This run uses the ASAP7 PDK with modified .lib files. The gates' delay, capacitance and power values were changed, so the results differ from those of the original ASAP7. The other PDK files (.lef, .gds, wire RC) are unchanged.

===== src/rtl/alu4_nibble_seq_if.sv =====
`default_nettype none
//==============================================================================
// Module      : alu4_nibble_seq_if
// Description : Bundle of the sequencer's command handshake, response
//               handshake and 4-bit ALU drive/return signals.
//               slave  : sequencer side (consumes commands, drives the ALU,
//                        produces responses).
//               master : environment side (command source, ALU, consumer).
//               rsp_ovf exists only when ALU4_SEQ_OVF_EN is defined.
// Revision    : 1.0 - initial release
//==============================================================================
interface alu4_nibble_seq_if #(
    parameter int NIBBLES = 4
);
    localparam int C_W = 4 * NIBBLES;

    // Command channel
    logic           cmd_valid;
    logic           cmd_ready;
    logic           cmd_mode;
    logic [1:0]     cmd_op;
    logic           cmd_cin;
    logic [C_W-1:0] cmd_a;
    logic [C_W-1:0] cmd_b;

    // ALU drive / return
    logic [3:0]     alu_a;
    logic [3:0]     alu_b;
    logic           alu_cin;
    logic [1:0]     alu_op;
    logic           alu_mode;
    logic [3:0]     alu_f;
    logic           alu_cout;

    // Response channel
    logic           rsp_valid;
    logic           rsp_ready;
    logic [C_W-1:0] rsp_f;
    logic           rsp_cout;
`ifdef ALU4_SEQ_OVF_EN
    logic           rsp_ovf;
`endif

    modport slave (
`ifdef ALU4_SEQ_OVF_EN
        output rsp_ovf,
`endif
        input  cmd_valid, cmd_mode, cmd_op, cmd_cin, cmd_a, cmd_b,
        input  alu_f, alu_cout, rsp_ready,
        output cmd_ready, alu_a, alu_b, alu_cin, alu_op, alu_mode,
        output rsp_valid, rsp_f, rsp_cout
    );

    modport master (
`ifdef ALU4_SEQ_OVF_EN
        input  rsp_ovf,
`endif
        output cmd_valid, cmd_mode, cmd_op, cmd_cin, cmd_a, cmd_b,
        output alu_f, alu_cout, rsp_ready,
        input  cmd_ready, alu_a, alu_b, alu_cin, alu_op, alu_mode,
        input  rsp_valid, rsp_f, rsp_cout
    );
endinterface
`default_nettype wire


===== src/rtl/alu4_nibble_seq.sv =====
`default_nettype none
//==============================================================================
// Module      : alu4_nibble_seq
// Description : Nibble-serial sequencer for a 4-bit combinational ALU.
//               Accepts one W-bit command (W = 4*NIBBLES), issues one nibble
//               per cycle LSB first with the carry chained through a
//               register, and returns the assembled result.
//               Latency accept -> rsp_valid is NIBBLES+1 cycles.
// Ports       : clk   - rising-edge clock
//               rst_n - asynchronous active-low reset
//               bus   - alu4_nibble_seq_if.slave (cmd_*, alu_*, rsp_*)
// Options     : ALU4_SEQ_OVF_EN - adds the rsp_ovf signed-overflow output.
// Revision    : 1.0 - initial release
//==============================================================================
module alu4_nibble_seq #(
    parameter int NIBBLES = 4               // legal range 1..16
) (
    input  wire logic           clk,
    input  wire logic           rst_n,
    alu4_nibble_seq_if.slave    bus
);
    localparam int C_W     = 4 * NIBBLES;
    localparam int C_IDX_W = (NIBBLES > 1) ? $clog2(NIBBLES) : 1;
    localparam logic [C_IDX_W-1:0] C_LAST_IDX = C_IDX_W'(NIBBLES - 1);

    localparam logic [1:0] C_ST_IDLE = 2'd0;
    localparam logic [1:0] C_ST_RUN  = 2'd1;
    localparam logic [1:0] C_ST_DONE = 2'd2;

    logic [1:0]         r_state;
    logic [1:0]         w_state_nxt;
    logic               w_cmd_ready;
    logic               w_rsp_valid;
    logic               w_accept;
    logic               w_run;
    logic               w_last;

    // Effective operands and mapped ALU operation, formed at accept
    logic [C_W-1:0]     w_ae;
    logic [C_W-1:0]     w_be;
    logic [1:0]         w_op;

    // Remaining (not yet issued) nibbles, shifted down each RUN cycle
    logic [C_W-1:0]     r_ae_rem;
    logic [C_W-1:0]     r_be_rem;
    logic [C_IDX_W-1:0] r_idx;

    // ALU drive registers; r_alu_cin doubles as the chained carry register
    logic [3:0]         r_alu_a;
    logic [3:0]         r_alu_b;
    logic               r_alu_cin;
    logic [1:0]         r_alu_op;
    logic               r_alu_mode;
    logic               w_carry_nxt;

    logic [C_W-1:0]     r_f;
    logic               r_cout;

`ifdef ALU4_SEQ_OVF_EN
    logic               r_sign_a;
    logic               r_sign_b;
    logic               r_ovf;
`endif

    assign w_accept = (r_state == C_ST_IDLE) && bus.cmd_valid;
    assign w_run    = (r_state == C_ST_RUN);
    assign w_last   = w_run && (r_idx == C_LAST_IDX);

    //--------------------------------------------------------------------------
    // FSM: state register
    //--------------------------------------------------------------------------
    always_ff @(posedge clk or negedge rst_n) begin
        if (!rst_n) begin
            r_state <= C_ST_IDLE;
        end else begin
            r_state <= w_state_nxt;
        end
    end

    //--------------------------------------------------------------------------
    // FSM: next-state logic
    //--------------------------------------------------------------------------
    always_comb begin
        w_state_nxt = r_state;
        case (r_state)
            C_ST_IDLE: if (bus.cmd_valid) w_state_nxt = C_ST_RUN;
            C_ST_RUN:  if (r_idx == C_LAST_IDX) w_state_nxt = C_ST_DONE;
            C_ST_DONE: if (bus.rsp_ready) w_state_nxt = C_ST_IDLE;
            default:   w_state_nxt = C_ST_IDLE;
        endcase
    end

    //--------------------------------------------------------------------------
    // FSM: outputs
    //--------------------------------------------------------------------------
    always_comb begin
        w_cmd_ready = 1'b0;
        w_rsp_valid = 1'b0;
        case (r_state)
            C_ST_IDLE: w_cmd_ready = 1'b1;
            C_ST_DONE: w_rsp_valid = 1'b1;
            default: ;
        endcase
    end

    //--------------------------------------------------------------------------
    // Operand / operation mapping. Subtractions become A + ~B + cin on the
    // ALU's add operation; increment/transfer uses op 00 with B forced to 0.
    //--------------------------------------------------------------------------
    always_comb begin
        w_ae = bus.cmd_a;
        w_be = bus.cmd_b;
        w_op = bus.cmd_op;
        if (bus.cmd_mode) begin
            case (bus.cmd_op)
                2'b00: begin
                    w_be = '0;
                    w_op = 2'b00;
                end
                2'b01: w_op = 2'b01;
                2'b10: begin
                    w_be = ~bus.cmd_b;
                    w_op = 2'b01;
                end
                default: begin
                    w_ae = bus.cmd_b;
                    w_be = ~bus.cmd_a;
                    w_op = 2'b01;
                end
            endcase
        end
    end

    // The ALU's Cout is undefined on a plain transfer (op 00 with no carry in)
    // and meaningless in logic mode, so it is masked to 0 in those cases.
    assign w_carry_nxt = (r_alu_mode && !((r_alu_op == 2'b00) && !r_alu_cin))
                         ? bus.alu_cout : 1'b0;

    //--------------------------------------------------------------------------
    // Datapath
    //--------------------------------------------------------------------------
    always_ff @(posedge clk or negedge rst_n) begin
        if (!rst_n) begin
            r_ae_rem   <= '0;
            r_be_rem   <= '0;
            r_idx      <= '0;
            r_alu_a    <= '0;
            r_alu_b    <= '0;
            r_alu_cin  <= 1'b0;
            r_alu_op   <= '0;
            r_alu_mode <= 1'b0;
            r_f        <= '0;
            r_cout     <= 1'b0;
`ifdef ALU4_SEQ_OVF_EN
            r_sign_a   <= 1'b0;
            r_sign_b   <= 1'b0;
            r_ovf      <= 1'b0;
`endif
        end else if (w_accept) begin
            // Nibble 0 is presented on the ALU in the first RUN cycle
            r_alu_a    <= w_ae[3:0];
            r_alu_b    <= w_be[3:0];
            r_ae_rem   <= w_ae >> 4;
            r_be_rem   <= w_be >> 4;
            r_alu_cin  <= bus.cmd_cin & bus.cmd_mode;
            r_alu_op   <= w_op;
            r_alu_mode <= bus.cmd_mode;
            r_idx      <= '0;
`ifdef ALU4_SEQ_OVF_EN
            r_sign_a   <= w_ae[C_W-1];
            r_sign_b   <= w_be[C_W-1];
`endif
        end else if (w_run) begin
            for (int i = 0; i < NIBBLES; i++) begin
                if (r_idx == C_IDX_W'(i)) begin
                    r_f[4*i +: 4] <= bus.alu_f;
                end
            end
            if (w_last) begin
                // ALU drive returns to all-zero outside RUN
                r_alu_a    <= '0;
                r_alu_b    <= '0;
                r_alu_cin  <= 1'b0;
                r_alu_op   <= '0;
                r_alu_mode <= 1'b0;
                r_cout     <= w_carry_nxt;
`ifdef ALU4_SEQ_OVF_EN
                r_ovf      <= r_alu_mode && (r_sign_a == r_sign_b)
                              && (bus.alu_f[3] != r_sign_a);
`endif
            end else begin
                r_alu_a    <= r_ae_rem[3:0];
                r_alu_b    <= r_be_rem[3:0];
                r_ae_rem   <= r_ae_rem >> 4;
                r_be_rem   <= r_be_rem >> 4;
                r_alu_cin  <= w_carry_nxt;
                r_idx      <= r_idx + 1'b1;
            end
        end
    end

    //--------------------------------------------------------------------------
    // Output drive (registers only)
    //--------------------------------------------------------------------------
    assign bus.cmd_ready = w_cmd_ready;
    assign bus.rsp_valid = w_rsp_valid;
    assign bus.alu_a     = r_alu_a;
    assign bus.alu_b     = r_alu_b;
    assign bus.alu_cin   = r_alu_cin;
    assign bus.alu_op    = r_alu_op;
    assign bus.alu_mode  = r_alu_mode;
    assign bus.rsp_f     = r_f;
    assign bus.rsp_cout  = r_cout;
`ifdef ALU4_SEQ_OVF_EN
    assign bus.rsp_ovf   = r_ovf;
`endif

endmodule
`default_nettype wire


===== src/flat_wrapper.sv =====
// flat-port wrapper written by rule: the top's interface ports become plain ports
module alu4_nibble_seq_flat 
#(
    parameter int NIBBLES = 4                                   
)
  (clk, rst_n, bus_cmd_valid, bus_cmd_mode, bus_cmd_op, bus_cmd_cin, bus_cmd_a, bus_cmd_b, bus_alu_f, bus_alu_cout, bus_rsp_ready, bus_cmd_ready, bus_alu_a, bus_alu_b, bus_alu_cin, bus_alu_op, bus_alu_mode, bus_rsp_valid, bus_rsp_f, bus_rsp_cout);
  alu4_nibble_seq_if #(.NIBBLES(NIBBLES)) bus_i ();
  input  wire logic clk;
  input  wire logic rst_n;
  input wire logic [$bits(bus_i.cmd_valid)-1:0] bus_cmd_valid;
  input wire logic [$bits(bus_i.cmd_mode)-1:0] bus_cmd_mode;
  input wire logic [$bits(bus_i.cmd_op)-1:0] bus_cmd_op;
  input wire logic [$bits(bus_i.cmd_cin)-1:0] bus_cmd_cin;
  input wire logic [$bits(bus_i.cmd_a)-1:0] bus_cmd_a;
  input wire logic [$bits(bus_i.cmd_b)-1:0] bus_cmd_b;
  input wire logic [$bits(bus_i.alu_f)-1:0] bus_alu_f;
  input wire logic [$bits(bus_i.alu_cout)-1:0] bus_alu_cout;
  input wire logic [$bits(bus_i.rsp_ready)-1:0] bus_rsp_ready;
  output wire logic [$bits(bus_i.cmd_ready)-1:0] bus_cmd_ready;
  output wire logic [$bits(bus_i.alu_a)-1:0] bus_alu_a;
  output wire logic [$bits(bus_i.alu_b)-1:0] bus_alu_b;
  output wire logic [$bits(bus_i.alu_cin)-1:0] bus_alu_cin;
  output wire logic [$bits(bus_i.alu_op)-1:0] bus_alu_op;
  output wire logic [$bits(bus_i.alu_mode)-1:0] bus_alu_mode;
  output wire logic [$bits(bus_i.rsp_valid)-1:0] bus_rsp_valid;
  output wire logic [$bits(bus_i.rsp_f)-1:0] bus_rsp_f;
  output wire logic [$bits(bus_i.rsp_cout)-1:0] bus_rsp_cout;
  assign bus_i.cmd_valid = bus_cmd_valid;
  assign bus_i.cmd_mode = bus_cmd_mode;
  assign bus_i.cmd_op = bus_cmd_op;
  assign bus_i.cmd_cin = bus_cmd_cin;
  assign bus_i.cmd_a = bus_cmd_a;
  assign bus_i.cmd_b = bus_cmd_b;
  assign bus_i.alu_f = bus_alu_f;
  assign bus_i.alu_cout = bus_alu_cout;
  assign bus_i.rsp_ready = bus_rsp_ready;
  assign bus_cmd_ready = bus_i.cmd_ready;
  assign bus_alu_a = bus_i.alu_a;
  assign bus_alu_b = bus_i.alu_b;
  assign bus_alu_cin = bus_i.alu_cin;
  assign bus_alu_op = bus_i.alu_op;
  assign bus_alu_mode = bus_i.alu_mode;
  assign bus_rsp_valid = bus_i.rsp_valid;
  assign bus_rsp_f = bus_i.rsp_f;
  assign bus_rsp_cout = bus_i.rsp_cout;
  alu4_nibble_seq #(.NIBBLES(NIBBLES)) u_core (.clk(clk), .rst_n(rst_n), .bus(bus_i));
endmodule

===== config.mk =====
export PLATFORM = asap7
export DESIGN_NAME = alu4_nibble_seq_flat
export DESIGN_NICKNAME = d
export VERILOG_FILES = /design/src/rtl/alu4_nibble_seq_if.sv /design/src/rtl/alu4_nibble_seq.sv /design/src/flat_wrapper.sv
export SDC_FILE = /design/constraint.sdc
export NUM_CORES = 1
export LEC_CHECK = 0
export BUFFER_PORTS_ARGS = -buffer_cell BUFx2_ASAP7_75t_R
export CORE_MARGIN = 0.75
export CORE_UTILIZATION = 35
export CORNER = TC
export DETAILED_ROUTE_END_ITERATION = 6
export SYNTH_ARGS = -nofsm -noshare
export SYNTH_HDL_FRONTEND = slang
export SYNTH_SLANG_ARGS = --single-unit
export TC_NLDM_LIB_FILES = /design/modified/asap7sc7p5t_AO_RVT_TT_nldm_211120.lib /design/modified/asap7sc7p5t_INVBUF_RVT_TT_nldm_220122.lib /design/modified/asap7sc7p5t_OA_RVT_TT_nldm_211120.lib /design/modified/asap7sc7p5t_SIMPLE_RVT_TT_nldm_211120.lib /design/modified/asap7sc7p5t_SEQ_RVT_TT_nldm_220123.lib

===== constraint.sdc =====
# times in ps, capacitances in fF
create_clock -name clk -period 300 [get_ports clk]
set_clock_uncertainty 20 [all_clocks]
set_input_delay 0 -clock clk [delete_from_list [all_inputs] [get_ports clk]]
set_output_delay 0 -clock clk [all_outputs]
set_load 2 [all_outputs]

===== asap7_excerpts/config.mk =====
# Some lines of asap7/config.mk
# The design's config.mk overrides what is set with ?=.
export DONT_USE_CELLS          = *x1p*_ASAP7* *xp*_ASAP7*
export DONT_USE_CELLS          += SDF* ICG*
export MIN_ROUTING_LAYER       ?= M2
export MIN_CLK_ROUTING_LAYER   ?= M4
export MAX_ROUTING_LAYER       ?= M7

===== asap7_excerpts/tech.lef =====
# Some lines of asap7/lef/asap7_tech_1x_201209.lef
LAYER M1
  TYPE ROUTING ;
  DIRECTION VERTICAL ;
  PITCH 0.036 ;
  WIDTH 0.018 ;
END M1
LAYER M2
  TYPE ROUTING ;
  DIRECTION HORIZONTAL ;
  WIDTH 0.018 ;
  PITCH 0.045 0.036 ;
END M2
LAYER M3
  TYPE ROUTING ;
  DIRECTION VERTICAL ;
  PITCH 0.036 ;
  WIDTH 0.018 ;
END M3
LAYER M4
  TYPE ROUTING ;
  DIRECTION HORIZONTAL ;
  PITCH 0.048 ;
  WIDTH 0.024 ;
END M4
LAYER M5
  TYPE ROUTING ;
  DIRECTION VERTICAL ;
  PITCH 0.048 ;
  WIDTH 0.024 ;
END M5
LAYER M6
  TYPE ROUTING ;
  DIRECTION HORIZONTAL ;
  PITCH 0.064 ;
  WIDTH 0.032 ;
END M6
LAYER M7
  TYPE ROUTING ;
  DIRECTION VERTICAL ;
  PITCH 0.064 ;
  WIDTH 0.032 ;
  TYPE ROUTING ;
  DIRECTION VERTICAL ;
END M7
# Some lines of asap7/lef/asap7sc7p5t_28_R_1x_220121a.lef
SITE asap7sc7p5t
  CLASS CORE ;
  SIZE 0.054 BY 0.270 ;
END asap7sc7p5t

===== asap7_excerpts/setRC.tcl =====
# Some lines of asap7/setRC.tcl
# Resistance in kohm and capacitance in fF, per um of wire. Final timing uses extracted values instead.
set_layer_rc -layer M2 -resistance 4.62311E-02 -capacitance 1.84542E-01
set_layer_rc -layer M3 -resistance 3.63251E-02 -capacitance 1.53955E-01
set_layer_rc -layer M4 -resistance 2.03083E-02 -capacitance 1.89434E-01
set_layer_rc -layer M5 -resistance 1.93005E-02 -capacitance 1.71593E-01
set_layer_rc -layer M6 -resistance 1.18619E-02 -capacitance 1.76146E-01
set_layer_rc -layer M7 -resistance 1.25311E-02 -capacitance 1.47030E-01
set_wire_rc -signal -resistance 3.23151E-02 -capacitance 1.73323E-01
set_wire_rc -clock -resistance 5.13971E-02 -capacitance 1.44549E-01

===== asap7_excerpts/modified/cells.lib =====
/* modified .lib (not the original values) */
/* Excerpt of the modified library that the flow read. It holds, for a selection of cell families,
   the type with the most total area after synthesis of the first run. Some cells of the worst setup
   path after synthesis of the first run are included. Delay tables are given for some arcs of that
   path, cut to the rows and columns near its slews and loads. Of an arc's conditions, only those
   that set its delay on the path are kept. Further tables are examples, with their first few index
   points only. Units and nominal conditions, the same in each file, are given once. Other cells,
   attributes and tables are omitted. */
/* /design/modified/asap7sc7p5t_AO_RVT_TT_nldm_211120.lib (modified) */
library (asap7sc7p5t_AO_RVT_TT_nldm_211120) {
  delay_model : table_lookup;
  capacitive_load_unit (1,ff);
  leakage_power_unit : "1pW";
  time_unit : "1ps";
  voltage_unit : "1V";
  input_threshold_pct_fall : 50;
  input_threshold_pct_rise : 50;
  nom_voltage : 0.7;
  output_threshold_pct_fall : 50;
  output_threshold_pct_rise : 50;
  slew_lower_threshold_pct_fall : 10;
  slew_lower_threshold_pct_rise : 10;
  slew_upper_threshold_pct_fall : 90;
  slew_upper_threshold_pct_rise : 90;
  lu_table_template (delay_template_7x7_x1) {
    variable_1 : input_net_transition;
    variable_2 : total_output_net_capacitance;
  }
  power_lut_template (power_template_7x7_x1) {
    variable_1 : input_transition_time;
    variable_2 : total_output_net_capacitance;
  }
  cell (AO21x1_ASAP7_75t_R) {
    area : 0.08748;
    leakage_power () {
      value : 177.146;
    }
    pin (Y) {
      direction : output;
      function : "(A1 * A2) + (B)";
      max_capacitance : 46.08;
      timing () {
        related_pin : "B";
        timing_sense : positive_unate;
        timing_type : combinational;
        when : "(!A1 * A2)";
        cell_fall (delay_template_7x7_x1) {
          index_1 ("10, 20, 40, 80");
          index_2 ("0.72, 1.44, 2.88");
          values ( \
            "21.8378, 24.8588, 30.0697", \
            "24.3712, 27.3721, 32.5916", \
            "28.6523, 31.7543, 37.0587", \
            "34.7975, 38.0434, 43.5143" \
          );
        }
      }
      internal_power () {
        related_pin : "B";
        when : "(!A1 * !A2)";
        rise_power (power_template_7x7_x1) {
          index_1 ("5, 10");
          index_2 ("0.72, 1.44, 2.88");
          values ( \
            "0.0667075, 0.0693832, 0.0715737", \
            "0.0639619, 0.0664864, 0.0687575" \
          );
        }
      }
    }
    pin (A1) {
      direction : input;
      capacitance : 0.695031;
    }
    pin (A2) {
      direction : input;
      capacitance : 0.712525;
    }
    pin (B) {
      direction : input;
      capacitance : 0.713421;
    }
  }
  cell (AOI22x1_ASAP7_75t_R) {
    area : 0.1458;
    pin (Y) {
      direction : output;
      function : "(!A1 * !B1) + (!A1 * !B2) + (!A2 * !B1) + (!A2 * !B2)";
      max_capacitance : 46.08;
      timing () {
        related_pin : "B1";
        timing_sense : negative_unate;
        timing_type : combinational;
        when : "(!A1 * A2 * B2)";
        cell_rise (delay_template_7x7_x1) {
          index_1 ("10, 20, 40");
          index_2 ("0.72, 1.44");
          values ( \
            "13.8256, 16.6389", \
            "16.4463, 19.3282", \
            "20.5698, 23.9034" \
          );
        }
      }
    }
    pin (A1) {
      direction : input;
      capacitance : 1.33906;
    }
    pin (A2) {
      direction : input;
      capacitance : 1.50684;
    }
    pin (B1) {
      direction : input;
      capacitance : 1.22182;
    }
    pin (B2) {
      direction : input;
      capacitance : 1.40169;
    }
  }
}
/* /design/modified/asap7sc7p5t_INVBUF_RVT_TT_nldm_220122.lib (modified) */
library (asap7sc7p5t_INVBUF_RVT_TT_nldm_211120) {
  lu_table_template (delay_template_7x7_x1) {
    variable_1 : input_net_transition;
    variable_2 : total_output_net_capacitance;
  }
  cell (BUFx3_ASAP7_75t_R) {
    area : 0.08748;
    leakage_power () {
      value : 487.034;
    }
    pin (Y) {
      direction : output;
      function : "A";
      max_capacitance : 92.16;
      timing () {
        related_pin : "A";
        timing_sense : positive_unate;
        timing_type : combinational;
        cell_fall (delay_template_7x7_x1) {
          index_1 ("5, 10, 20");
          index_2 ("2.88, 5.76, 11.52");
          values ( \
            "19.0554, 22.8517, 29.5682", \
            "20.7721, 24.5668, 31.3062", \
            "24.4788, 28.2525, 34.8209" \
          );
        }
      }
    }
    pin (A) {
      direction : input;
      capacitance : 0.52256;
    }
  }
  cell (INVx1_ASAP7_75t_R) {
    area : 0.04374;
    leakage_power () {
      value : 73.1571;
    }
    pin (Y) {
      direction : output;
      function : "!A";
      max_capacitance : 46.08;
      timing () {
        related_pin : "A";
        timing_sense : negative_unate;
        timing_type : combinational;
        cell_rise (delay_template_7x7_x1) {
          index_1 ("5, 10, 20");
          index_2 ("0.72, 1.44");
          values ( \
            "7.59787, 10.8254", \
            "9.5693, 12.7775", \
            "12.7525, 16.7955" \
          );
        }
      }
    }
    pin (A) {
      direction : input;
      capacitance : 0.663323;
    }
  }
}
/* /design/modified/asap7sc7p5t_OA_RVT_TT_nldm_211120.lib (modified) */
library (asap7sc7p5t_OA_RVT_TT_nldm_211120) {
  lu_table_template (delay_template_7x7_x1) {
    variable_1 : input_net_transition;
    variable_2 : total_output_net_capacitance;
  }
  cell (OA21x2_ASAP7_75t_R) {
    area : 0.10206;
    leakage_power () {
      value : 304.076;
    }
    pin (Y) {
      direction : output;
      function : "(A1 * B) + (A2 * B)";
      max_capacitance : 92.16;
      timing () {
        related_pin : "A1";
        timing_sense : positive_unate;
        timing_type : combinational;
        cell_rise (delay_template_7x7_x1) {
          index_1 ("5, 10");
          index_2 ("1.44, 2.88");
          values ( \
            "13.0416, 15.3219", \
            "13.982, 16.2607" \
          );
        }
      }
    }
    pin (A1) {
      direction : input;
      capacitance : 0.538043;
    }
    pin (A2) {
      direction : input;
      capacitance : 0.567344;
    }
    pin (B) {
      direction : input;
      capacitance : 0.555474;
    }
  }
}
/* /design/modified/asap7sc7p5t_SIMPLE_RVT_TT_nldm_211120.lib (modified) */
library (asap7sc7p5t_SIMPLE_RVT_TT_nldm_211120) {
  lu_table_template (delay_template_7x7_x1) {
    variable_1 : input_net_transition;
    variable_2 : total_output_net_capacitance;
  }
  power_lut_template (power_template_7x7_x1) {
    variable_1 : input_transition_time;
    variable_2 : total_output_net_capacitance;
  }
  cell (AND2x2_ASAP7_75t_R) {
    area : 0.08748;
    leakage_power () {
      value : 247.147;
    }
    pin (Y) {
      direction : output;
      function : "(A * B)";
      max_capacitance : 92.16;
      timing () {
        related_pin : "A";
        timing_sense : positive_unate;
        timing_type : combinational;
        cell_rise (delay_template_7x7_x1) {
          index_1 ("5, 10");
          index_2 ("1.44, 2.88");
          values ( \
            "12.5578, 14.8735", \
            "13.3406, 15.6493" \
          );
        }
      }
    }
    pin (A) {
      direction : input;
      capacitance : 0.546158;
    }
    pin (B) {
      direction : input;
      capacitance : 0.594744;
    }
  }
  cell (NAND2x1_ASAP7_75t_R) {
    area : 0.08748;
    leakage_power () {
      value : 144.152;
    }
    pin (Y) {
      direction : output;
      function : "(!A) + (!B)";
      max_capacitance : 46.08;
      internal_power () {
        related_pin : "B";
        rise_power (power_template_7x7_x1) {
          index_1 ("5, 10, 20");
          index_2 ("0.72, 1.44");
          values ( \
            "0.143482, 0.14919", \
            "0.137838, 0.142309", \
            "0.132254, 0.135656" \
          );
        }
      }
    }
    pin (A) {
      direction : input;
      capacitance : 1.20802;
    }
    pin (B) {
      direction : input;
      capacitance : 1.2082;
    }
  }
  cell (NAND3x1_ASAP7_75t_R) {
    area : 0.16038;
    pin (Y) {
      direction : output;
      function : "(!A) + (!B) + (!C)";
      max_capacitance : 46.08;
      timing () {
        related_pin : "A";
        timing_sense : negative_unate;
        timing_type : combinational;
        cell_fall (delay_template_7x7_x1) {
          index_1 ("5, 10, 20, 40");
          index_2 ("0.72, 1.44");
          values ( \
            "4.6242, 6.00893", \
            "5.61737, 6.98425", \
            "6.96168, 8.76982", \
            "8.63089, 11.124" \
          );
        }
      }
    }
    pin (A) {
      direction : input;
      capacitance : 1.57817;
    }
    pin (B) {
      direction : input;
      capacitance : 1.5376;
    }
    pin (C) {
      direction : input;
      capacitance : 1.47376;
    }
  }
  cell (NOR2x1_ASAP7_75t_R) {
    area : 0.08748;
    leakage_power () {
      value : 158.381;
    }
    pin (Y) {
      direction : output;
      function : "(!A * !B)";
      max_capacitance : 46.08;
      timing () {
        related_pin : "A";
        timing_sense : negative_unate;
        timing_type : combinational;
        cell_rise (delay_template_7x7_x1) {
          index_1 ("5, 10, 20");
          index_2 ("0.72, 1.44");
          values ( \
            "8.26157, 10.759", \
            "9.60001, 12.1172", \
            "11.7251, 14.526" \
          );
        }
      }
    }
    pin (A) {
      direction : input;
      capacitance : 1.00136;
    }
    pin (B) {
      direction : input;
      capacitance : 1.01718;
    }
  }
  cell (OR3x1_ASAP7_75t_R) {
    area : 0.08748;
    leakage_power () {
      value : 226.221;
    }
    pin (Y) {
      direction : output;
      function : "(A) + (B) + (C)";
      max_capacitance : 46.08;
      timing () {
        related_pin : "A";
        timing_sense : positive_unate;
        timing_type : combinational;
        cell_rise (delay_template_7x7_x1) {
          index_1 ("5, 10, 20");
          index_2 ("0.72, 1.44, 2.88");
          values ( \
            "10.6438, 13.092, 17.7446", \
            "11.9843, 14.4279, 19.0878", \
            "14.2843, 16.7338, 21.3989" \
          );
        }
      }
    }
    pin (A) {
      direction : input;
      capacitance : 0.621084;
    }
    pin (B) {
      direction : input;
      capacitance : 0.580715;
    }
    pin (C) {
      direction : input;
      capacitance : 0.581015;
    }
  }
  cell (TIEHIx1_ASAP7_75t_R) {
    area : 0.04374;
    leakage_power () {
      value : 2.07809;
    }
    pin (H) {
      direction : output;
      function : "1";
    }
  }
}
/* /design/modified/asap7sc7p5t_SEQ_RVT_TT_nldm_220123.lib (modified) */
library (asap7sc7p5t_SEQ_RVT_TT_nldm_220123) {
  lu_table_template (delay_template_7x7) {
    variable_1 : input_net_transition;
    variable_2 : total_output_net_capacitance;
  }
  power_lut_template (passive_power_template_7x1) {
    variable_1 : input_transition_time;
  }
  cell (DFFASRHQNx1_ASAP7_75t_R) {
    area : 0.37908;
    leakage_power () {
      value : 620.393;
    }
    pin (QN) {
      direction : output;
      function : "IQN";
      max_capacitance : 46.08;
      timing () {
        related_pin : "CLK";
        timing_sense : non_unate;
        timing_type : rising_edge;
        cell_rise (delay_template_7x7) {
          index_1 ("5, 10, 20");
          index_2 ("2.88, 5.76");
          values ( \
            "49.4012, 60.1226", \
            "50.7151, 61.4372", \
            "53.2714, 63.9897" \
          );
        }
      }
    }
    pin (CLK) {
      direction : input;
      capacitance : 0.472157;
      internal_power () {
        when : "(!D * !RESETN * !SETN * !QN)";
        rise_power (passive_power_template_7x1) {
          index_1 ("5, 10, 20");
          values ( \
            "0.18691, 0.184876, 0.18146" \
          );
        }
      }
    }
    pin (D) {
      direction : input;
      capacitance : 0.572913;
    }
    pin (RESETN) {
      direction : input;
      capacitance : 0.754586;
    }
    pin (SETN) {
      direction : input;
      capacitance : 1.10104;
    }
    ff (IQN,IQNN) {
      clear : "!SETN";
      clocked_on : "CLK";
      next_state : "!D";
      preset : "!RESETN";
    }
  }
}

(results with the modified .lib)
======== Cells and area after synthesis of the first run, for the excerpt's cell types ========
instances and area
  library cell      number  total area (um^2)
  DFFASRHQNx1       57      21.608
  AO21x1            40      3.499
  NAND2x1           30      2.624
  INVx1             58      2.537
  AOI22x1           9       1.312
  OA21x2            12      1.225
  AND2x2            12      1.050
  NOR2x1            11      0.962
  BUFx3             10      0.875
  OR3x1             7       0.612
  NAND3x1           2       0.321
  TIEHIx1           1       0.044
  other types (21)  105     12.699
  total             354     49.368

======== Cell delays on the worst setup path before layout of the first run ========
OpenSTA, ideal clock, no wires.
start of the path
  path kind ............................... register to register
  clock arrival at the launching flip-flop .. 0.0 ps
arc by arc
  library cell  pins       transitions   input slew (ps)  fanout  load capacitance (fF)  arc delay (ps)  arrival at the output (ps)
  DFFASRHQNx1   CLK -> QN  rise -> rise  0.0              3       4.77                   55.1            55.1
  BUFx6f        A -> Y     rise -> rise  41.8             10      9.05                   30.3            85.4
  NAND3x1       A -> Y     rise -> fall  18.6             2       1.10                   7.7             93.1
  BUFx3         A -> Y     fall -> fall  9.8              10      6.78                   25.7            118.8
  BUFx3         A -> Y     fall -> fall  19.9             10      7.35                   30.0            148.8
  AO21x1        B -> Y     fall -> fall  21.2             1       1.22                   26.7            175.5
  AOI22x1       B1 -> Y    fall -> rise  13.0             1       0.57                   14.0            189.5
end of the path
  arrival time ............................ 189.5 ps
  data required time ...................... 259.0 ps
  slack ................................... 69.5 ps

(results with the modified .lib)
==> results of run 1 <==
[cells by family (layout without fill, tap and decap cells)]
kind of cell,count (synthesis),after routing,share of synthesized area
buffers and inverters,91,334,0.116
AOI/OAI and AO/OA,122,122,0.289
DFF,57,57,0.438
other,1,57,0.000886
and+or+nand+nor,83,83,0.157
[flip-flops by register name, indices dropped and copies added (netlist names)]
register / flops
u_core.bus.rsp_f: 16
u_core.bus.alu_b: 4
u_core.r_state: 2
u_core.r_idx: 2
u_core.bus.rsp_cout: 1
u_core.r_be_rem: 12
u_core.bus.alu_op: 2
u_core.bus.alu_a: 4
u_core.bus.alu_cin: 1
u_core.r_ae_rem: 12
u_core.bus.alu_mode: 1
[worst paths after layout]
| check | endpoint | depth (start not counted) | start |
|---|---|---|---|
| max | u_core.r_ae_rem[6] | 6 | u_core.r_state[0] |
| min reg2reg | u_core.bus.alu_mode | 1 | u_core.bus.alu_mode |
| max in group asynchronous | u_core.r_idx[0] | 7 | rst_n |
| max reg2reg | u_core.r_ae_rem[6] | 6 | u_core.r_state[0] |
| min | u_core.bus.alu_mode | 4 | bus_cmd_mode |
| min in group asynchronous | u_core.r_be_rem[9] | 7 | rst_n |
[synthesized netlist by cell type]
cell         number  area, um^2
INVx2             4       0.233
INVx3             1      0.0729
BUFx6f            5       0.729
OR2x2             1      0.0875
AOI22x1           9        1.31
AO211x2           1       0.233
AOI21x1           2       0.233
NOR3x2            1       0.292
AO32x1           12        1.40
AO22x1           11        1.44
OA22x2            2       0.292
OAI21x1           7       0.816
AO21x1           40        3.50
AO222x2           7        1.22
AND4x1            6       0.612
INVx1            58        2.54
OA211x2           7       0.816
BUFx4f            3       0.350
BUFx12f           1       0.262
NAND2x1          30        2.62
OAI22x1           7        1.02
AND3x1            9       0.787
TIEHIx1           1      0.0437
AO221x1           5       0.729
AND2x2           12        1.05
OR3x1             7       0.612
NAND3x1           2       0.321
BUFx3            10       0.875
DFFASRHQNx1      57        21.6
BUFx2             9       0.656
OR4x1             4       0.408
OA21x2           12        1.22
NOR2x1           11       0.962
[metrics by stage]
stage / utilization / power (mW)
finish: 0.523 / 1.13
global route: 0.523 / 1.18
CTS: 0.493 / 1.10
detailed placement: 0.419 / 0.867
global placement: 0.419 / 0.860
floorplan: - / 0.781
[routing by layer]
layer | GRT usage | up-vias | part of all wire
M3 | 0.164 | 323 | 0.50
M1 | - | 1756 | -
M6 | 0 | 0 | 0
M4 | 0.0278 | 54 | 0.11
M5 | 0.0265 | 0 | 0.026
M7 | 0 | - | 0
M2 | 0.198 | 2451 | 0.37
[layout make-up]
cell class / count / area share
Inverter: 63 / 0.0396
Timing Repair Buffer: 255 / 0.261
Multi-Input combinational cell: 205 / 0.307
Tap cell: 86 / 0.0349
Clock inverter: 5 / 0.00488
Clock buffer: 11 / 0.0169
Sequential cell: 57 / 0.301
Tie cell: 57 / 0.0347
[repair_timing]
| item | CTS | global route |
|---|---|---|
| setup endpoints to repair | 0 | 0 |
| hold buffers | 117 | 56 |
| resized for setup | 0 | 0 |
| endpoints found under the hold margin | 112 | 27 |
[critical path: stages (launching register included)]
cell and delay, ps:
DFFASRHQNx1 80, NOR3x2 35, AO211x2 34, BUFx3 35
AO21x1 32, OAI22x1 9, BUFx2 19
[power by group]
part / total (mW) / switching, mW / leakage, nW / internal, mW
Combinational: 0.637 / 0.347 / 77.8 / 0.290
Clock: 0.156 / 0.0893 / 4.04 / 0.0669
Sequential: 0.336 / 0.0835 / 20.4 / 0.252
Total: 1.13 / 0.520 / 102 / 0.609
==> results.sh, run 1 <==
export IMPL_status="complete, no violations"
export IMPL_tns_ps=0
export IMPL_holdWs_ps=0.306
export IMPL_multi_input_area_um2=22.0
export IMPL_cts_tree="done"
export IMPL_port_buffers=75
export IMPL_maxSlewViolCount=0
export IMPL_ys_types=33
export IMPL_syn_inst=354
export IMPL_dpl_cell_area_um2=57.6
export IMPL_max_clock_freq_mhz=3520
export IMPL_post_place_ws_ps=36.1
export IMPL_rows=43
export IMPL_nNetsFinal=693
export IMPL_route_m4_wl_um=137
export IMPL_wirelength_m2_um=463
export IMPL_synth_seq_cells=57
export IMPL_clk_insertion_delay_late_ps=62
export IMPL_numClockSinks=57
export IMPL_regArea_um2=21.6
export IMPL_worst_ep_arrival_time_ps=313
export IMPL_syn2layout_area_growth_pct=45.4
export IMPL_avgViaCountPerCell=6.20
export IMPL_tightestPinTransition_ps=125
export IMPL_initial_utilization=0.360
export IMPL_n_fill_cell=746
export IMPL_die_x_um=13.4
export IMPL_ant_nets=0
export IMPL_mappedNetlistArea_um2=49.4
export IMPL_clk_pin_slew_ps=21
export IMPL_final_cells=739
export IMPL_endpoint_kind="flop"
export IMPL_grt_pass1_vias=4071
export IMPL_path_class="flop to flop"
export IMPL_reg2reg_setup_slack_ps=16
export IMPL_dr_wl_m3_um=627
export IMPL_root_buffer="BUFx4"
export IMPL_period_minus_slack_ps=284
export IMPL_postCtsSetupBuffers=0
export IMPL_p_leak_nw=102
export IMPL_ys_warn_count=1
export IMPL_wire_per_inst_um=1.71
export IMPL_insertedDiodeCount=0
export IMPL_first_pass_iters=4
export IMPL_final_common_cell="BUFx2"
export IMPL_hold_viol=0
export IMPL_core_um2=137
export IMPL_cts_htree_levels=3
export IMPL_slew_headroom=0.608
export IMPL_place_congestion=0.547
export IMPL_drt_first_iter_violations=93
export IMPL_final_cell_mix="248 x BUFx2, 58 x INVx1, 57 x DFFASRHQNx1, 57 x TIEHIx1, 40 x AO21x1"
export IMPL_cap_violations=0
export IMPL_overflow=0
export IMPL_cts_buffers=9
export IMPL_drive_gt1_frac=0.489
export IMPL_start_kind="flop"
export IMPL_cp_required_ps=328
export IMPL_setup_violations=0
export IMPL_die_area_um2=179
export IMPL_cp_max_fo=20
export IMPL_seq_area_frac_synth=0.438
export IMPL_vias=4584
export IMPL_ir_drop_mv=5.39
export IMPL_route_detailed_drc=0
export IMPL_post_dp_hpwl_um=812
export IMPL_worst_slack_ps=15.5
export IMPL_place_inst=550
export IMPL_die_h_um=13.4
export IMPL_drt_total_wl_um=1260
export IMPL_hold_path_class="input port to flop"
export IMPL_power_density_mw_per_mm2=15700
export IMPL_ioPinCount=76
export IMPL_fin_crit_sh=0.948
export IMPL_syn_avg_cell_area_um2=0.139
export IMPL_grt_pass1_wl_um=1910
export IMPL_design_area_um2=71.8
export IMPL_grt_max_degree=51
export IMPL_clockBufferDepth=2
export IMPL_grt_use_total=0.0850
export IMPL_rsz0062_at_grt="no"
Power figures use the tool's default switching activity.
==> run 2: changes to the inputs <==
--- a/config.mk
+++ b/config.mk
@@ -10,6 +10,7 @@
 export CORE_UTILIZATION = 35
 export CORNER = TC
 export DETAILED_ROUTE_END_ITERATION = 6
+export HOLD_SLACK_MARGIN = 2.0
 export SYNTH_ARGS = -nofsm -noshare
 export SYNTH_HDL_FRONTEND = slang
 export SYNTH_SLANG_ARGS = --single-unit
(results with the modified .lib)
==> results.sh, run 2 (same netlist as run 1, synthesis figures left out) <==
export IMPL_route_detailed_drc=0
export IMPL_max_clock_freq_mhz=3520
export IMPL_ir_drop_mv=5.38
export IMPL_hold_viol=0
export IMPL_clk_insertion_delay_late_ps=62
export IMPL_slew_headroom=0.575
export IMPL_largest_reg_flops=16
export IMPL_cp_max_fo=20
export IMPL_ctsResizeCount=0
export IMPL_grt_pass1_wl_um=1910
export IMPL_post_place_ws_ps=36.1
export IMPL_n_fill_cell=740
export IMPL_core_um2=137
export IMPL_worst_ep_arrival_time_ps=312
export IMPL_cts_buffers=9
export IMPL_grt_use_total=0.0849
export IMPL_path_class="flop to flop"
export IMPL_avgViaCountPerCell=6.21
export IMPL_tightestPinTransition_ps=136
export IMPL_wire_per_inst_um=1.70
export IMPL_post_dp_hpwl_um=812
export IMPL_syn2layout_area_growth_pct=46.0
export IMPL_drive_gt1_frac=0.492
export IMPL_initial_utilization=0.360
export IMPL_setup_violations=0
export IMPL_die_area_um2=179
export IMPL_numClockSinks=57
export IMPL_place_inst=550
export IMPL_rsz0062_at_grt="no"
export IMPL_wirelength_m2_um=462
export IMPL_start_kind="flop"
export IMPL_route_m4_wl_um=141
export IMPL_ant_nets=0
export IMPL_cts_htree_levels=3
export IMPL_nNetsFinal=697
export IMPL_final_cell_mix="252 x BUFx2, 58 x INVx1, 57 x DFFASRHQNx1, 57 x TIEHIx1, 40 x AO21x1"
export IMPL_maxSlewViolCount=0
export IMPL_fin_crit_sh=0.947
export IMPL_place_congestion=0.547
export IMPL_rows=43
export IMPL_cp_required_ps=328
export IMPL_root_buffer="BUFx4"
export IMPL_insertedDiodeCount=0
export IMPL_die_x_um=13.4
export IMPL_first_pass_iters=4
export IMPL_grt_pass1_vias=4067
export IMPL_drt_first_iter_violations=93
export IMPL_grt_max_degree=51
export IMPL_worst_slack_ps=15.9
export IMPL_endpoint_kind="flop"
export IMPL_final_cells=743
export IMPL_cap_violations=0
export IMPL_p_leak_nw=103
export IMPL_period_minus_slack_ps=284
export IMPL_clk_pin_slew_ps=21
export IMPL_clockBufferDepth=2
export IMPL_drt_total_wl_um=1270
export IMPL_dr_wl_m3_um=627
export IMPL_status="complete, no violations"
export IMPL_final_common_cell="BUFx2"
export IMPL_tns_ps=0
export IMPL_vias=4616
export IMPL_port_buffers=75
export IMPL_hold_path_class="input port to flop"
export IMPL_holdWs_ps=4.31
export IMPL_power_density_mw_per_mm2=15700
export IMPL_cts_tree="done"
export IMPL_fin_util=0.525
export IMPL_ioPinCount=76
export IMPL_overflow=0
export IMPL_die_h_um=13.4
==> run 2: cell types whose count changed in the layout (fill, tap and decap cells not counted), sizes merged <==
cell	before	now
BUF	266	270
==> run 2: cell type report <==
| type | instances | area, um^2 | area share |
|---|---|---|---|
| multi-input cells | 205 | 22.0 | 0.305 |
| tie cells | 57 | 2.49 | 0.0346 |
| clock inverters | 5 | 0.350 | 0.00486 |
| well taps | 86 | 2.51 | 0.0348 |
| clock buffers | 11 | 1.21 | 0.0168 |
| repair buffers | 259 | 19.0 | 0.264 |
| inverters | 63 | 2.84 | 0.0395 |
| flip-flops and latches | 57 | 21.6 | 0.300 |
==> run 2: where the power goes <==
group | internal (mW) | switching (mW)
clock | 0.0669 | 0.0886
combinational | 0.291 | 0.348
sequential | 0.252 | 0.0838
total | 0.610 | 0.520
==> run 2: final timing paths <==
path	startpoint	endpoint	slack, ps	cells after the start
min in group asynchronous	rst_n	u_core.r_be_rem[5]	16	7
min	bus_cmd_b[0]	u_core.bus.alu_b[0]	4	5
min reg2reg	u_core.bus.alu_mode	u_core.bus.alu_mode	25	1
max reg2reg	u_core.r_state[0]	u_core.r_ae_rem[1]	16	6
max in group asynchronous	rst_n	u_core.r_idx[0]	191	7
max	u_core.r_state[0]	u_core.r_ae_rem[1]	16	6
==> run 2: repair_timing <==
item / CTS / global route
setup buffers: 0 / 0
endpoints found under the hold margin: 112 / 28
hold buffers: 117 / 60
==> run 2: worst max-delay path: stages (launching register included) <==
cell and delay, ps:
DFFASRHQNx1 80, NOR3x2 35, AO211x2 34, BUFx3 36
AO21x1 32, OAI22x1 9, BUFx2 19
==> run 2: stage by stage <==
step	cell area (um^2)	power, mW
3_5_place_dp	57.6	0.867
2_1_floorplan	51.8	0.781
6_report	72.1	1.13
4_1_cts	67.7	1.10
5_1_grt	72.1	1.18
3_3_place_gp	57.6	0.860
==> run 2: layer usage <==
layer,up-vias,track usage,share of wire
M7,-,0,0
M1,1764,-,-
M5,0,0.0265,0.027
M3,316,0.164,0.50
M2,2483,0.198,0.37
M4,53,0.0278,0.11
M6,0,0,0
==> run 3: changes to the inputs <==
--- a/config.mk
+++ b/config.mk
@@ -6,11 +6,14 @@
 export NUM_CORES = 1
 export LEC_CHECK = 0
 export BUFFER_PORTS_ARGS = -buffer_cell BUFx2_ASAP7_75t_R
+export CELL_PAD_IN_SITES_DETAIL_PLACEMENT = 2
+export CELL_PAD_IN_SITES_GLOBAL_PLACEMENT = 2
 export CORE_MARGIN = 0.75
 export CORE_UTILIZATION = 35
 export CORNER = TC
 export DETAILED_ROUTE_END_ITERATION = 6
 export HOLD_SLACK_MARGIN = 2.0
+export PLACE_DENSITY_LB_ADDON = 0.1
 export SYNTH_ARGS = -nofsm -noshare
 export SYNTH_HDL_FRONTEND = slang
 export SYNTH_SLANG_ARGS = --single-unit
(results with the modified .lib)
==> results.sh, run 3 (same netlist as run 1, synthesis figures left out) <==
export IMPL_drive_gt1_frac=0.492
export IMPL_grt_pass1_vias=4384
export IMPL_post_dp_hpwl_um=940
export IMPL_route_m4_wl_um=103
export IMPL_route_detailed_drc=0
export IMPL_postCtsSetupBuffers=0
export IMPL_die_h_um=13.4
export IMPL_avgViaCountPerCell=6.40
export IMPL_worst_ep_arrival_time_ps=307
export IMPL_crit_slowest_cell="DFFASRHQNx1"
export IMPL_insertedDiodeCount=0
export IMPL_cts_buffers=9
export IMPL_endpoint_kind="flop"
export IMPL_clockBufferDepth=2
export IMPL_grt_max_degree=38
export IMPL_hold_viol=0
export IMPL_r2r_cells=7
export IMPL_power_density_mw_per_mm2=16100
export IMPL_cp_required_ps=327
export IMPL_status="complete, no violations"
export IMPL_cpMostUsedCell="BUFx2"
export IMPL_largest_reg_flops=16
export IMPL_grt_use_total=0.0988
export IMPL_grt_pass1_wl_um=2210
export IMPL_vias=4753
export IMPL_max_clock_freq_mhz=3570
export IMPL_cp_max_fo=8
export IMPL_cap_violations=0
export IMPL_die_x_um=13.4
export IMPL_period_minus_slack_ps=280
export IMPL_ioPinCount=76
export IMPL_slew_headroom=0.611
export IMPL_ant_nets=0
export IMPL_overflow=0
export IMPL_place_congestion=0.553
export IMPL_die_area_um2=179
export IMPL_maxSlewViolCount=0
export IMPL_drt_first_iter_violations=89
export IMPL_start_kind="flop"
export IMPL_hold_path_class="input port to flop"
export IMPL_rows=43
export IMPL_drt_total_wl_um=1610
export IMPL_max_stage_delay_ps=69
export IMPL_tightestPinTransition_ps=124
export IMPL_reg2reg_to="u_core.bus.alu_cin"
export IMPL_root_buffer="BUFx4"
export IMPL_holdPathEnd="u_core.bus.alu_op[0]"
export IMPL_final_cell_mix="249 x BUFx2, 58 x INVx1, 57 x DFFASRHQNx1, 57 x TIEHIx1, 40 x AO21x1"
export IMPL_reg2reg_setup_slack_ps=20
export IMPL_hold_start="bus_cmd_op[1]"
export IMPL_cts_tree="done"
export IMPL_path_class="flop to flop"
export IMPL_worstPathCellList="NOR3x2 > BUFx3 > AO21x1 > OA211x2 > BUFx2 > AOI21x1 > BUFx2"
export IMPL_syn2layout_area_growth_pct=46.4
export IMPL_power_mw=1.16
export IMPL_setup_violations=0
export IMPL_wire_per_inst_um=2.17
export IMPL_final_common_cell="BUFx2"
export IMPL_nNetsFinal=697
export IMPL_first_pass_iters=3
export IMPL_rsz0062_at_grt="no"
export IMPL_tns_ps=0
export IMPL_port_buffers=75
export IMPL_initial_utilization=0.360
export IMPL_rr_startpoint="u_core.r_idx[1]"
export IMPL_p_leak_nw=104
export IMPL_wirelength_m2_um=642
export IMPL_hold_depth=4
export IMPL_clk_pin_slew_ps=21
export IMPL_numClockSinks=57
export IMPL_core_um2=137
export IMPL_dr_wl_m3_um=812
export IMPL_clk_insertion_delay_late_ps=61
export IMPL_cts_htree_levels=3
export IMPL_ir_drop_mv=5.28
export IMPL_fin_crit_sh=0.933
-- run 3: per-layer routing --
| layer | vias up | share of wire | track usage |
|---|---|---|---|
| M3 | 250 | 0.50 | 0.199 |
| M4 | 57 | 0.064 | 0.0271 |
| M1 | 1764 | - | - |
| M2 | 2682 | 0.40 | 0.228 |
| M7 | - | 0 | 0 |
| M6 | 0 | 0 | 0 |
| M5 | 0 | 0.031 | 0.0286 |
-- run 3: worst max-delay path: cells and delay by family, from the launching register on --
family	cells	cell delay [ps]
and+or+nand+nor	1	24
buffers and inverters	3	71
DFF	1	69
AOI/OAI and AO/OA	3	78
-- run 3: where the power goes --
group | internal [mW] | total, mW | switching [mW]
logic | 0.293 | 0.660 | 0.367
registers | 0.252 | 0.337 | 0.0846
clock network | 0.0826 | 0.167 | 0.0842
total | 0.628 | 1.16 | 0.536
-- run 3: final cells by class --
class	instances	area (um^2)
tie cells	57	2.49
fillers	1024	65.0
well taps	86	2.51
flip-flops and latches	57	21.6
repair buffers	259	19.1
clock inverters	2	0.131
clock buffers	14	1.56
multi-input cells	205	22.0
inverters	63	2.84
-- run 3: how the worst max path moves through the flow --
stage / start / endpoint / cells past startpoint
after global routing: u_core.r_state[1] / u_core.r_be_rem[11] / 7
final: u_core.r_idx[1] / u_core.bus.alu_cin / 7
after floorplan: u_core.r_state[0] / u_core.bus.alu_a[3] / 6
after CTS: u_core.r_state[0] / u_core.r_be_rem[11] / 7
after detailed placement: u_core.r_idx[1] / u_core.r_ae_rem[0] / 5
after global placement: u_core.r_idx[1] / u_core.r_ae_rem[2] / 5
-- run 3: per-stage QoR --
step,setup WS (ps),util,cell area (um^2),instances,hold slack [ps]
5_1_grt,10.9,0.526,72.3,743,3.27
3_5_place_dp,48.0,0.422,57.9,553,6.42
4_1_cts,22.5,0.495,68.0,684,-35.7
2_1_floorplan,69.5,-,51.8,410,-36.1
6_report,20.2,0.526,72.3,743,4.18
3_3_place_gp,51.4,0.422,57.9,553,5.07
-- run 3: repair_timing --
item	4_1_cts	5_1_grt
gates resized for setup	0	0
hold buffers	115	59
hold endpoints to repair	112	28
